<file path="src/rtl/contador_multicanal.sv">
// contador_multicanal: per-channel word counter with a req/idx read port.
//
// One CNT_W-bit counter per channel, bumped by its inc strobe every cycle
// regardless of the main FSM state. A read request is honoured only while
// state == IDLE_CODE and idx names an existing channel. The result appears
// one cycle later on data_out, and valid is high for that one cycle.
// rd_clr on an accepted read clears the selected counter without losing a
// same-cycle increment. ovf holds a sticky per-channel overflow flag.
//
// Optional build macro CONTADOR_SATURATE_EN: when defined, counters saturate
// at the maximum value instead of wrapping. ovf is still set.
//
// Ports:
//   clk       in   rising-edge clock
//   reset_L   in   synchronous active-low reset
//   state     in   [3:0] main FSM state
//   inc       in   [NUM_CH-1:0] per-channel increment strobe
//   req       in   read request
//   idx       in   [IDX_W-1:0] channel selected by req
//   rd_clr    in   clear selected counter after reading it
//   data_out  out  [CNT_W-1:0] count from the last accepted request
//   valid     out  data_out is fresh this cycle
//   ovf       out  [NUM_CH-1:0] sticky overflow flags

module contador_multicanal #(
    parameter int unsigned NUM_CH    = 4,
    parameter int unsigned CNT_W     = 5,
    parameter int unsigned IDX_W     = 2,
    parameter logic [3:0]  IDLE_CODE = 4'b0100
) (
    input  logic              clk,
    input  logic              reset_L,
    input  logic [3:0]        state,
    input  logic [NUM_CH-1:0] inc,
    input  logic              req,
    input  logic [IDX_W-1:0]  idx,
    input  logic              rd_clr,
    output logic [CNT_W-1:0]  data_out,
    output logic              valid,
    output logic [NUM_CH-1:0] ovf
);

    localparam logic [CNT_W-1:0] CntMax = '1;

    logic [CNT_W-1:0]  cnt_q [NUM_CH];
    logic [CNT_W-1:0]  cnt_d [NUM_CH];
    logic [NUM_CH-1:0] ovf_q, ovf_d;
    logic [CNT_W-1:0]  data_out_q, data_out_d;
    logic              valid_q, valid_d;

    logic [NUM_CH-1:0] sel;
    logic [NUM_CH-1:0] ovf_evt;
    logic              idx_in_range;
    logic              accept;
    logic [CNT_W-1:0]  rd_val;

    // Decode idx by comparison so an out-of-range idx selects nothing.
    always_comb begin
        sel          = '0;
        idx_in_range = 1'b0;
        rd_val       = '0;
        for (int unsigned i = 0; i < NUM_CH; i++) begin
            if (idx == IDX_W'(i)) begin
                sel[i]       = 1'b1;
                idx_in_range = 1'b1;
                rd_val       = cnt_q[i];
            end
        end
    end

    assign accept = req && (state == IDLE_CODE) && idx_in_range;

    always_comb begin
        ovf_evt = '0;
        for (int unsigned i = 0; i < NUM_CH; i++) begin
            ovf_evt[i] = inc[i] && (cnt_q[i] == CntMax);
        end
    end

    always_comb begin
        cnt_d      = cnt_q;
        ovf_d      = ovf_q;
        data_out_d = data_out_q;
        valid_d    = accept;
        if (accept) begin
            data_out_d = rd_val;
        end
        for (int unsigned i = 0; i < NUM_CH; i++) begin
            if (accept && rd_clr && sel[i]) begin
                // Clear keeps a same-cycle increment; overflow of this cycle still flags.
                cnt_d[i] = CNT_W'(inc[i]);
                ovf_d[i] = ovf_evt[i];
            end else begin
                if (inc[i]) begin
`ifdef CONTADOR_SATURATE_EN
                    if (cnt_q[i] != CntMax) begin
                        cnt_d[i] = cnt_q[i] + CNT_W'(1);
                    end
`else
                    cnt_d[i] = cnt_q[i] + CNT_W'(1);
`endif
                end
                ovf_d[i] = ovf_q[i] | ovf_evt[i];
            end
        end
    end

    always_ff @(posedge clk) begin
        if (!reset_L) begin
            for (int unsigned i = 0; i < NUM_CH; i++) begin
                cnt_q[i] <= '0;
            end
            ovf_q      <= '0;
            data_out_q <= '0;
            valid_q    <= 1'b0;
        end else begin
            cnt_q      <= cnt_d;
            ovf_q      <= ovf_d;
            data_out_q <= data_out_d;
            valid_q    <= valid_d;
        end
    end

    assign data_out = data_out_q;
    assign valid    = valid_q;
    assign ovf      = ovf_q;

endmodule

</file>
<file path="config.mk">
export PLATFORM = ihp-sg13g2
export DESIGN_NAME = contador_multicanal
export DESIGN_NICKNAME = d
export VERILOG_FILES = /design/src/rtl/contador_multicanal.sv
export SDC_FILE = /design/constraint.sdc
export NUM_CORES = 1
export LEC_CHECK = 0
export ABC_AREA = 1
export BUFFER_PORTS_ARGS = -buffer_cell sg13g2_buf_2
export CORE_UTILIZATION = 50
export DETAILED_ROUTE_END_ITERATION = 10
export PLACE_DENSITY = 0.76
export SYNTH_ARGS = -nofsm -noshare
export SYNTH_HDL_FRONTEND = slang
export SYNTH_SLANG_ARGS = --single-unit
export TNS_END_PERCENT = 100
</file>
<file path="constraint.sdc">
create_clock -name clk -period 1.2 [get_ports clk]
set_clock_uncertainty 0.2 [all_clocks]
set_input_delay 0.36 -clock clk [delete_from_list [all_inputs] [get_ports clk]]
set_output_delay 0.36 -clock clk [all_outputs]
set_load 0.1 [all_outputs]
</file>
# Yosys cells after proc, flatten, opt, wreduce, memory -nomap -nowiden
# Index checks and enable logic that the tools add are counted.
# Widths: inputs -> output; s select.
# word_totals
word_cells	71
n_memories	0
reg_bits	30
output_inout_bits	10
input_bits	14
ram_bits	0
latch_bits	0
romBits	0
# op_classes
bitwise_logic	5
magnitude_cmp	0
shifts	0
add_sub_neg	4
muxes	23
n_reduce_logical	20
mul	0
n_div	0
eq_ne	8
# op_table
operator	n
$add 5x1->5 const B	4
$eq 5x5->1 const B	4
$mux 5	4
$mux 1	19
$logic_and 1x1->1	11
$reduce_bool 2->1	4
$reduce_or 2->1	4
$eq 2x2->1 const B	2
$eq 4x3->1 const B	1
$or 1x1->1	4
$eq 2x1->1 const B	1
$logic_not 2->1	1
$not 1->1	1

# Logic depth before layout (Yosys ltp)
# Gate-level depths: netlist (run 1).
# logic_depth
word_depth	9
depth_mapped	6
depth_no_buf	6

# Worst setup path before layout (run 1)
# No wires, ideal clock.
# synth_path
path_type	input-to-reg
from	input port idx[1]
to	register cnt_q[5] in the netlist's numbering
arrival_time_ps	854
setup_ps	118
required_ps	882
n_path_buf	0
path_stages	5
setup_slack_ps	28
path_cell_list	nor2b_2 nand4_1 nand2_1 nand2b_1 nor2b_1
# synth_via
elab_chain_len	9
elab_cells_between_ends	14
cone_classes	3 x eq/ne; 6 x mux; 5 x reduce/logical
# synth_rtl
item	line_no	rtl
start, declared	36	input logic [IDX_W-1:0] idx,
$logic_not 2->1	63	if (idx == IDX_W'(i)) begin
$mux 1 (4 in a row)	63	
$logic_and 1x1->1	71	assign accept = req && (state == IDLE_CODE) && idx_in_range;
$logic_and 1x1->1	89	if (accept && rd_clr && sel[i]) begin
$logic_and 1x1->1 (*)	89	
$mux 1 or $reduce_bool 2->1 (tied branches)	n/a	
end signal, assigned	117	cnt_q <= cnt_d;
end, declared	45	logic [CNT_W-1:0] cnt_q [NUM_CH];
# Mark *: on every way between the ends. The rest lies on a longest branch, timed or not.
# A chain may end at the register's enable or synchronous reset.

# Worst setup path in the final report (run 1)
# layout_path
from	register ovf_q[1] (netlist: ovf[1])
to	output port ovf[1]
# layout_rtl
item	line_no	rtl
start, declared	47	logic [NUM_CH-1:0] ovf_q, ovf_d;
start signal, assigned	118	ovf_q <= ovf_d;
end, declared	40	output logic [NUM_CH-1:0] ovf
# No word-level cell between the ends.

==> results of run 1 <==
-- worst reg2reg max path, stage by stage, from the launching register on --
cell and delay (ns):
dfrbpq_1 0.23, nand3_1 0.11, nor2b_1 0.09, nand2_1 0.10, inv_1 0.06, a22oi_1 0.07, nor2_1 0.08
-- placed cells by master, fill, tap and decap left out, drive strengths merged --
master  count
dfrbpq     30
nand4       4
xor2        2
nor2       19
nand3      13
nand2      19
nor3       15
inv        15
buf        55
a22oi      12
nor2b      16
tiehi      30
nand2b      4
a21oi       6
o21ai       5
-- synth_stat cells (all sizes together) --
cell type / count
xor2: 2
buf: 1
nor3: 15
nand4: 4
dfrbpq: 30
tiehi: 1
nand3: 13
nand2b: 4
a22oi: 12
nor2b: 16
inv: 13
nand2: 19
o21ai: 5
nor2: 19
a21oi: 6
-- cell type report --
type / instances / area (sq um) / area share (%)
flip-flops and latches: 30 / 1470 / 43.4
multi-input cells: 115 / 1030 / 30.5
repair buffers: 46 / 450 / 13.3
tie cells: 30 / 218 / 6.43
clock buffers: 9 / 131 / 3.86
inverters: 13 / 72.6 / 2.14
clock inverters: 2 / 10.9 / 0.322
-- where the power goes --
group / internal [mW] / switching (mW) / total (mW)
Sequential: 1.38 / 0.0161 / 1.40
Combinational: 0.0465 / 0.0727 / 0.119
Clock: 0.278 / 0.234 / 0.513
Total: 1.71 / 0.323 / 2.03
-- final timing paths --
path         endpoint  startpoint
max            ovf[1]      ovf[1]
min reg2reg    ovf[3]      ovf[3]
max reg2reg    ovf[1]   cnt_q[10]
min            ovf[3]      ovf[3]
-- sequential cells by signal, indices dropped and copies added, names as in the netlist --
register and count:
ovf 4, cnt_q 20, valid 1, data_out 5
-- through the flow --
stage	cell area, sq um	util [%]	setup TNS (ns)	worst slack [ns]
2_1_floorplan	2800	-	0	0.0282
3_3_place_gp	3190	65.6	-1.87	-0.0947
3_5_place_dp	3190	65.6	-2.35	-0.125
4_1_cts	3350	68.9	0	0.000141
5_1_grt	3380	69.5	0	0.000904
6_report	3380	69.5	0	0.0334
-- per-layer routing --
metal   track usage [%]  vias to the layer above  share of wire (%)
Metal2             17.3                      570                 56
Metal1                -                      709                  -
Metal5                0                        -               0.10
Metal4                0                        2                1.6
Metal3             10.0                       19                 42
-- logic make-up (layout without fill, tap and decap cells) --
kind of cell / after synthesis / in the layout / synth area share (%)
xor+xnor: 2 / 2 / 1.12
compound gates: 23 / 23 / 8.88
flops: 30 / 30 / 56.8
simple gates: 90 / 90 / 29.9
buf+inv: 14 / 70 / 3.08
other cells: 1 / 30 / 0.280
-- repair_timing --
item | CTS | global route
setup endpoints to repair | 3 | 6
hold buffers | 0 | 0
gates resized for setup | 3 | 6
==> key figures, run 1 <==
Run status
  • Run status: completed

GRT
  • Global-route wire length before repair: 7.96 mm
  • Vias in the first global route: approximately 1.4k
  • Pin count of the biggest net entering global routing: 9
  • Remaining global-route overflow: 0
  • Initial antenna violation count: 0
  • Tot GR Track Use: between 6 and 7%

Clocking
  • CTS tree: done
  • CTS Root Cell: buf_4
  • CTS sink count: 30
  • Worst-Skew Late Latency: 0.22 ns
  • Reg clk slew, reported paths: approximately 0.040 ns
  • Post-CTS Setup Inserts: 0
  • Clock Tree Buf Depth: 2
  • CTS Buf Count: 9
  • H-tree depth: 3

Final layout
  • Share of cells above drive strength 1: 17.6%
  • N_diodes: 0
  • Final-layout fill cell count: approximately 250
  • Area grow syn2layout: 30.7%
  • NumNets Final: 259
  • Final instance count without filler cells: roughly 250

Logic synthesis
  • Synthesized area per cell: 16.2 sq um
  • Synth Cell Area: 0.00259 sq mm
  • Cell taking the most area after synthesis: dfrbpq_1
  • Dominant cells by area after synthesis: dfrbpq_1, nand2_1, nor2b_1
  • YS warnings: 1
  • Synth top area share: 56.8%
  • Sequential-to-total area share from yosys stat: a little under three fifths
  • Yosys reg bits: 30
  • Syn Inst Count: 160
  • Yosys cell types: 19

Min path
  • Worst Hold Path Cells: 2
  • Worst Hold Class: reg -> reg

STA
  • Max-fanout violation count: 0
  • # setup viols final: 0
  • Final Hold Fails: 0
  • Final min period: 1.17 ns
  • FMAX: roughly 860 MHz
  • Final worst path period share: 97.2%
  • Slew Limit Fails: 0
  • Hold_ws: roughly 0.12 ns
  • Setup repair after global routing missed its margin: no
  • Worst slew pin tran: 0.215 ns
  • Max-slew headroom: slightly above 90%

Routing
  • Vias per cell: 5.31
  • Wire length on Metal4: 79 um
  • Total Wirelength: 4.89 mm
  • Drt wl/cell: 19.9 um
  • Vias: 1300
  • Routed Antenna Nets: 0
  • Post-route DRC: 0
  • DR pass1 iterations: 4
  • Metal3 WL post-DR: 2.06 mm
  • First DRT Iteration DRCs: 98
  • Wl on Metal2: 2.75 mm

Floorplanning
  • Top Ports: 24
  • Core area: 0.00487 sq mm
  • Full die area: 0.0114 sq mm
  • Die boundary width: 107 um
  • Row Count: 18
  • TAP cells: 0
  • Die H: 107 um
  • Initial Utilization: between 50 and 60%

Critical path
  • Top delay family on crit path: flip-flops
  • Worst Setup Start Kind: flop
  • Crit-path slowest cell: dfrbpq_1
  • WP buf/inv: 1
  • Worst path max stage delay: roughly 0.21 ns
  • Capturing element type of the critical path: primary output
  • Reg2Reg Depth: 6
  • CP Class: reg -> out
  • CP Data Required Time: 0.64 ns
  • Worst path cell trace: buf_4
  • Stages on worst setup path: 1
  • Worst reg-to-reg setup slack: 0.13 ns
  • WP data arrival: 0.61 ns
  • Crit Path Max Fanout: 2

Placed design
  • Buffers on Ports: 23
  • Dpl hpwl: 3.93 mm
  • Gpl congestion: 0.527
  • Placed insts: 234

Run
  • Max Cap Violations: 0

Power and ir drop
  • Lkg Pwr: 105 nW
  • VDD IR max: roughly 0.0063 V
  • Pwr/cell area: 599 mW/mm^2
  • Tot Pwr: 2.03 mW
Note: power is estimated with default switching activity, not from simulation.
==> run 2: changes to the inputs <==
- SETUP_SLACK_MARGIN: default -> 0.05
==> run 2 against run 1 <==
  * Wire length down 2.6%
  * Worst setup slack better by 0.057 ns
  * Final cell count up 0.82%
  * Sequential share of layout area down 1.3 points
  * Clock-buffer cell count unchanged
  * Global-route usage down 0.18 points
  * Worst hold slack better by 0.00054 ns
  * Flip-flop and latch count unchanged
  * Via count up 0.54%
  * Register-to-register slack about the same
  * Clock power down 3%
  * Largest cell class unchanged
==> key figures, run 2 (synthesized netlist as in run 1, its figures left out) <==
Run status
  • Run status: completed

STA
  • Setup repair after global routing missed its margin: yes
  • Hold_ws: 0.120 ns
  • Max-slew headroom: 93.5%
  • Final Hold Fails: 0
  • Max-fanout violation count: 0
  • Final min period: 1.11 ns
  • Final worst path period share: a little over 90%
  • Worst Slack Setup Final: 0.0908 ns
  • # setup viols final: 0
  • FMAX: about 900 MHz
  • Slew Limit Fails: 0
  • Worst slew pin tran: 0.162 ns

Routing
  • First DRT Iteration DRCs: 121
  • Post-route DRC: 0
  • Vias per cell: approximately 5.3
  • Vias: roughly 1.3k
  • Routed Antenna Nets: 0
  • Drt wl/cell: between 15 and 20 um
  • Wl on Metal2: 2.61 mm
  • Total Wirelength: between 4 and 5 mm
  • DR pass1 iterations: 4
  • Wire length on Metal4: around 170 um
  • Metal3 WL post-DR: about 2.0 mm

Floorplanning
  • Row Count: 18
  • Core area: 0.00487 sq mm
  • Top Ports: 24
  • TAP cells: 0
  • Full die area: around 0.011 sq mm
  • Die H: 107 um
  • Die boundary width: 107 um
  • Initial Utilization: ~53%

Clocking
  • Reg clk slew, reported paths: 0.03 ns
  • CTS sink count: 30
  • CTS Buf Count: 9
  • H-tree depth: 3
  • Worst-Skew Late Latency: around 0.21 ns
  • Clock Tree Buf Depth: 2
  • CTS tree: done
  • CTS Root Cell: buf_4

Power and ir drop
  • Lkg Pwr: 106 nW
  • VDD IR max: 0.00495 V
  • Pwr/cell area: 579 mW/mm^2

Final layout
  • Share of cells above drive strength 1: 17.8%
  • Most frequent cells in the layout: tiehi, dfrbpq_1, buf_1
  • Final-layout fill cell count: ~240
  • Final instance count without filler cells: roughly 250
  • N_diodes: 0
  • Area grow syn2layout: 34.8%
  • Seq. cell area: 0.00147 sq mm
  • Commonest non-fill, non-tap cell in the layout: tiehi
  • NumNets Final: 261
  • Max reg flops: 20
  • Largest Register: cnt_q
  • Multi-input gate area: ~0.0010 sq mm

Critical path
  • Reg-to-Reg End: ovf[3]
  • CP Class: in -> reg
  • CP startpoint: state[3]
  • Reg2Reg Depth: 6
  • CP Data Required Time: 1.10 ns
  • Worst reg-to-reg setup slack: around 0.14 ns
  • Crit Path Max Fanout: 5
  • R2R Path Start: cnt_q[0]
  • Worst Setup Start Kind: input pin
  • Capturing element type of the critical path: flop
  • WP data arrival: about 1.0 ns

GRT
  • Global-route wire length before repair: 7.78 mm
  • Tot GR Track Use: approximately 6.4%
  • Remaining global-route overflow: 0
  • Initial antenna violation count: 0
  • Pin count of the biggest net entering global routing: 9
  • Vias in the first global route: 1342

Placed design
  • Dpl hpwl: 3.84 mm
  • Post-place setup slack: -0.105 ns
  • Buffers on Ports: 23
  • Gpl congestion: roughly 0.51
  • Placed insts: 234

Run
  • Max Cap Violations: 0

Min path
  • Worst Hold Path Cells: 2
  • Hold Path Origin: cnt_q[16]
  • Worst Hold Class: reg -> reg
  • Worst hold endpoint: cnt_q[16]
[run 2: changes by cell type in the layout (fill, tap and decap cells not counted), sizes merged]
cell and delta:
buf +2
[run 2: what timing repair did]
item                       in CTS  in global routing
cloned                          0                  0
hold buffers                    0                  0
setup endpoints to repair      10                 12
pin swaps                       0                  2
setup buffers                   0                  2
resized for setup              12                  9
[run 2: routing by layer]
layer | track usage, % | vias to the layer above | part of all wire, %
Metal2 | 17.2 | 556 | 55
Metal4 | 0 | 0 | 3.5
Metal1 | - | 714 | -
Metal5 | 0 | - | 0
Metal3 | 9.51 | 37 | 42
[run 2: final cells by class]
| type | count | share of cell area, % |
|---|---|---|
| inverters | 13 | 2.08 |
| tie cells | 30 | 6.24 |
| repair buffers | 48 | 15.8 |
| flip-flops and latches | 30 | 42.2 |
| clock inverters | 2 | 0.312 |
| clock buffers | 9 | 3.74 |
| multi-input cells | 115 | 29.7 |
[run 2: how the worst max path moves through the flow]
stage / to / slack [ns] / cells past startpoint
global route: data_out[1] / 0.04 / 1
detailed placement: cnt_q[5] / -0.11 / 8
CTS: data_out[0] / 0.04 / 1
global placement: cnt_q[0] / -0.09 / 7
finish: cnt_q[0] / 0.09 / 7
floorplan: cnt_q[0] / 0.03 / 5
[run 2: where the power goes]
| group | total, mW | internal, mW | switching, mW |
|---|---|---|---|
| registers | 1.40 | 1.38 | 0.0171 |
| clock network | 0.500 | 0.278 | 0.222 |
| logic | 0.122 | 0.0499 | 0.0723 |
[run 2: critical path, stage by stage]
cell      delay, ns
buf_2          0.06
nor3_2         0.16
nand4_1        0.13
buf_2          0.12
nand2_1        0.04
nand2b_1       0.06
nor2b_1        0.07
[run 2: through the flow]
step	instance area, sq um	util [%]	power, mW	TNS, ns
after floorplan	2800	-	1.48	0
after global placement	3190	65.6	1.52	-1.59
after detailed placement	3190	65.6	1.53	-2.11
after CTS	3410	70.0	2.03	0
after global routing	3490	71.7	2.10	0
final	3490	71.7	2.02	0
==> run 3: changes to the inputs <==
==> constraint.sdc (replaced) <==
create_clock -name clk -period 1.2 [get_ports clk]
set_clock_uncertainty 0.2 [all_clocks]
set_input_delay 0.24 -clock clk [delete_from_list [all_inputs] [get_ports clk]]
set_output_delay 0.24 -clock clk [all_outputs]
set_load 0.1 [all_outputs]
==> run 3 against run 2 <==
  * Maximum frequency decreased by 0.30%
  * Final cell count decreased by 3.6%
  * Largest cell class unchanged
  * First-iteration DRC count decreased by 26%
  * Die area unchanged
  * Sequential power about the same
  * Utilization decreased by 4.1 points
==> key figures, run 3 (synthesized netlist as in run 1, its figures left out) <==
Final layout
  • NumNets Final: approximately 250
  • Commonest non-fill, non-tap cell in the layout: tiehi
  • Max reg flops: 20
  • Final-layout fill cell count: between 200 and 300
  • Area grow syn2layout: 27.0%
  • Seq. cell area: 0.00148 sq mm
  • Share of cells above drive strength 1: a little under a fifth
  • N_diodes: 0
  • Most frequent cells in the layout: tiehi, dfrbpq_1, buf_2
  • Multi-input gate area: 0.00104 sq mm
  • Largest Register: cnt_q
  • Finished Core Util: just under 70%
  • Final instance count without filler cells: 238

Critical path
  • Worst Setup Start Kind: flop
  • Crit Path Max Fanout: 5
  • Reg2Reg Depth: 6
  • CP Class: reg -> reg
  • CP Data Required Time: 1.09 ns
  • Top delay family on crit path: simple AND/OR/NAND/NOR gates
  • Reg-to-Reg End: ovf[1]
  • Worst reg-to-reg setup slack: just under 0.09 ns
  • WP buf/inv: 1
  • WP data arrival: 1.00 ns
  • Worst path cell trace: nand3_1 > nor2b_1 > nand2_1 > inv_1 > a22oi_1 > nor2_1
  • Crit-path slowest cell: dfrbpq_2
  • Capturing element type of the critical path: flop
  • R2R Path Start: cnt_q[10]
  • Worst path max stage delay: 0.22 ns

Floorplanning
  • Die boundary width: around 110 um
  • Initial Utilization: 53.2%
  • Top Ports: 24
  • Full die area: roughly 0.011 sq mm
  • Die H: 107 um
  • TAP cells: 0
  • Core area: 0.00487 sq mm
  • Row Count: 18

Routing
  • DR pass1 iterations: 4
  • Routed Antenna Nets: 0
  • Vias: 1342
  • Post-route DRC: 0
  • Drt wl/cell: 21.4 um
  • First DRT Iteration DRCs: 90
  • Vias per cell: approximately 5.6
  • Total Wirelength: 5.09 mm

STA
  • Worst Slack Setup Final: approximately 0.09 ns
  • Max-slew headroom: 90.0%
  • FMAX: 899 MHz
  • Final Hold Fails: 0
  • Hold_ws: around 0.036 ns
  • Max-fanout violation count: 0
  • Worst slew pin tran: between 0.2 and 0.25 ns
  • Slew Limit Fails: 0
  • # setup viols final: 0
  • Final worst path period share: 92.7%
  • Final min period: 1.11 ns

Clocking
  • CTS sink count: 30
  • CTS Buf Count: 9
  • Clock Tree Buf Depth: 2
  • Reg clk slew, reported paths: ~0.04 ns
  • CTS Root Cell: buf_4
  • H-tree depth: 3
  • Worst-Skew Late Latency: roughly 0.22 ns
  • Post-cts hold buffer count: 0
  • CTS tree: done

Placed design
  • Placed insts: 225
  • Buffers on Ports: 23
  • Gpl congestion: 0.529
  • Dpl hpwl: 3.99 mm
  • Post-place setup slack: -0.0253 ns

Min path
  • Worst hold endpoint: cnt_q[6]
  • Worst Hold Path Cells: 3
  • Hold Path Origin: inc[2]
  • Worst Hold Class: in -> reg

Power and ir drop
  • Tot Pwr: 2.03 mW
  • Pwr/cell area: about 600 mW/mm^2
  • VDD IR max: 0.00506 V
  • Lkg Pwr: about 110 nW

GRT
  • Tot GR Track Use: 6.72%
  • Pin count of the biggest net entering global routing: 9
  • Global-route wire length before repair: 8.06 mm
  • Remaining global-route overflow: 0
  • Vias in the first global route: between 1k and 1.5k
  • Initial antenna violation count: 0

Run status
  • Run status: completed

Run
  • Max Cap Violations: 0
==> run 3: repair_timing <==
action                                  4_1_cts  5_1_grt
gates resized for setup                       0        5
endpoints found under the setup margin        0        4
setup buffers                                 0        2
==> run 3: worst reg2reg max path, stage delays in order (launching register included) <==
cell	delay, ns
dfrbpq_2	0.22
nand3_1	0.13
nor2b_1	0.12
nand2_1	0.11
inv_1	0.06
a22oi_1	0.07
nor2_1	0.08
==> run 3: stage by stage <==
stage	TNS, ns	area [sq um]
after floorplan	0	2800
after global placement	0	3120
after detailed placement	-0.128	3120
after CTS	0	3260
after global routing	-0.000976	3290
final	0	3290
==> run 3: how the worst max path moves through the flow <==
stage | slack (ns) | depth (start not counted) | end | startpoint
global route | -0.001 | 6 | ovf[1] | cnt_q[10]
finish | 0.09 | 6 | ovf[1] | cnt_q[10]
CTS | 0.07 | 6 | ovf[1] | cnt_q[10]
global placement | 0.009 | 6 | cnt_q[10] | state[3]
detailed placement | -0.03 | 5 | cnt_q[14] | state[3]
floorplan | 0.15 | 5 | cnt_q[5] | idx[1]
==> run 3: layer usage <==
| layer | up-vias | share of wire, % | global-route usage [%] | routed length, um |
|---|---|---|---|---|
| Metal1 | 697 | - | - | - |
| Metal2 | 589 | 53 | 17.7 | 2710 |
| Metal3 | 54 | 42 | 10.1 | 2130 |
| Metal4 | 2 | 4.9 | 0 | 249 |
| Metal5 | - | 0.059 | 0 | 3 |
==> run 3: final cells by class <==
| class | count | share of cell area, % |
|---|---|---|
| clock buffer | 9 | 3.97 |
| timing repair buffer | 39 | 10.4 |
| sequential | 30 | 44.9 |
| clock inverter | 2 | 0.331 |
| tie | 30 | 6.62 |
| multi-input combinational | 115 | 31.6 |
| inverter | 13 | 2.21 |
==> run 3: power by group <==
part / total (mW) / switching (mW) / internal [mW]
combinational: 0.116 / 0.0733 / 0.0429
clock: 0.514 / 0.236 / 0.278
sequential: 1.40 / 0.0170 / 1.38
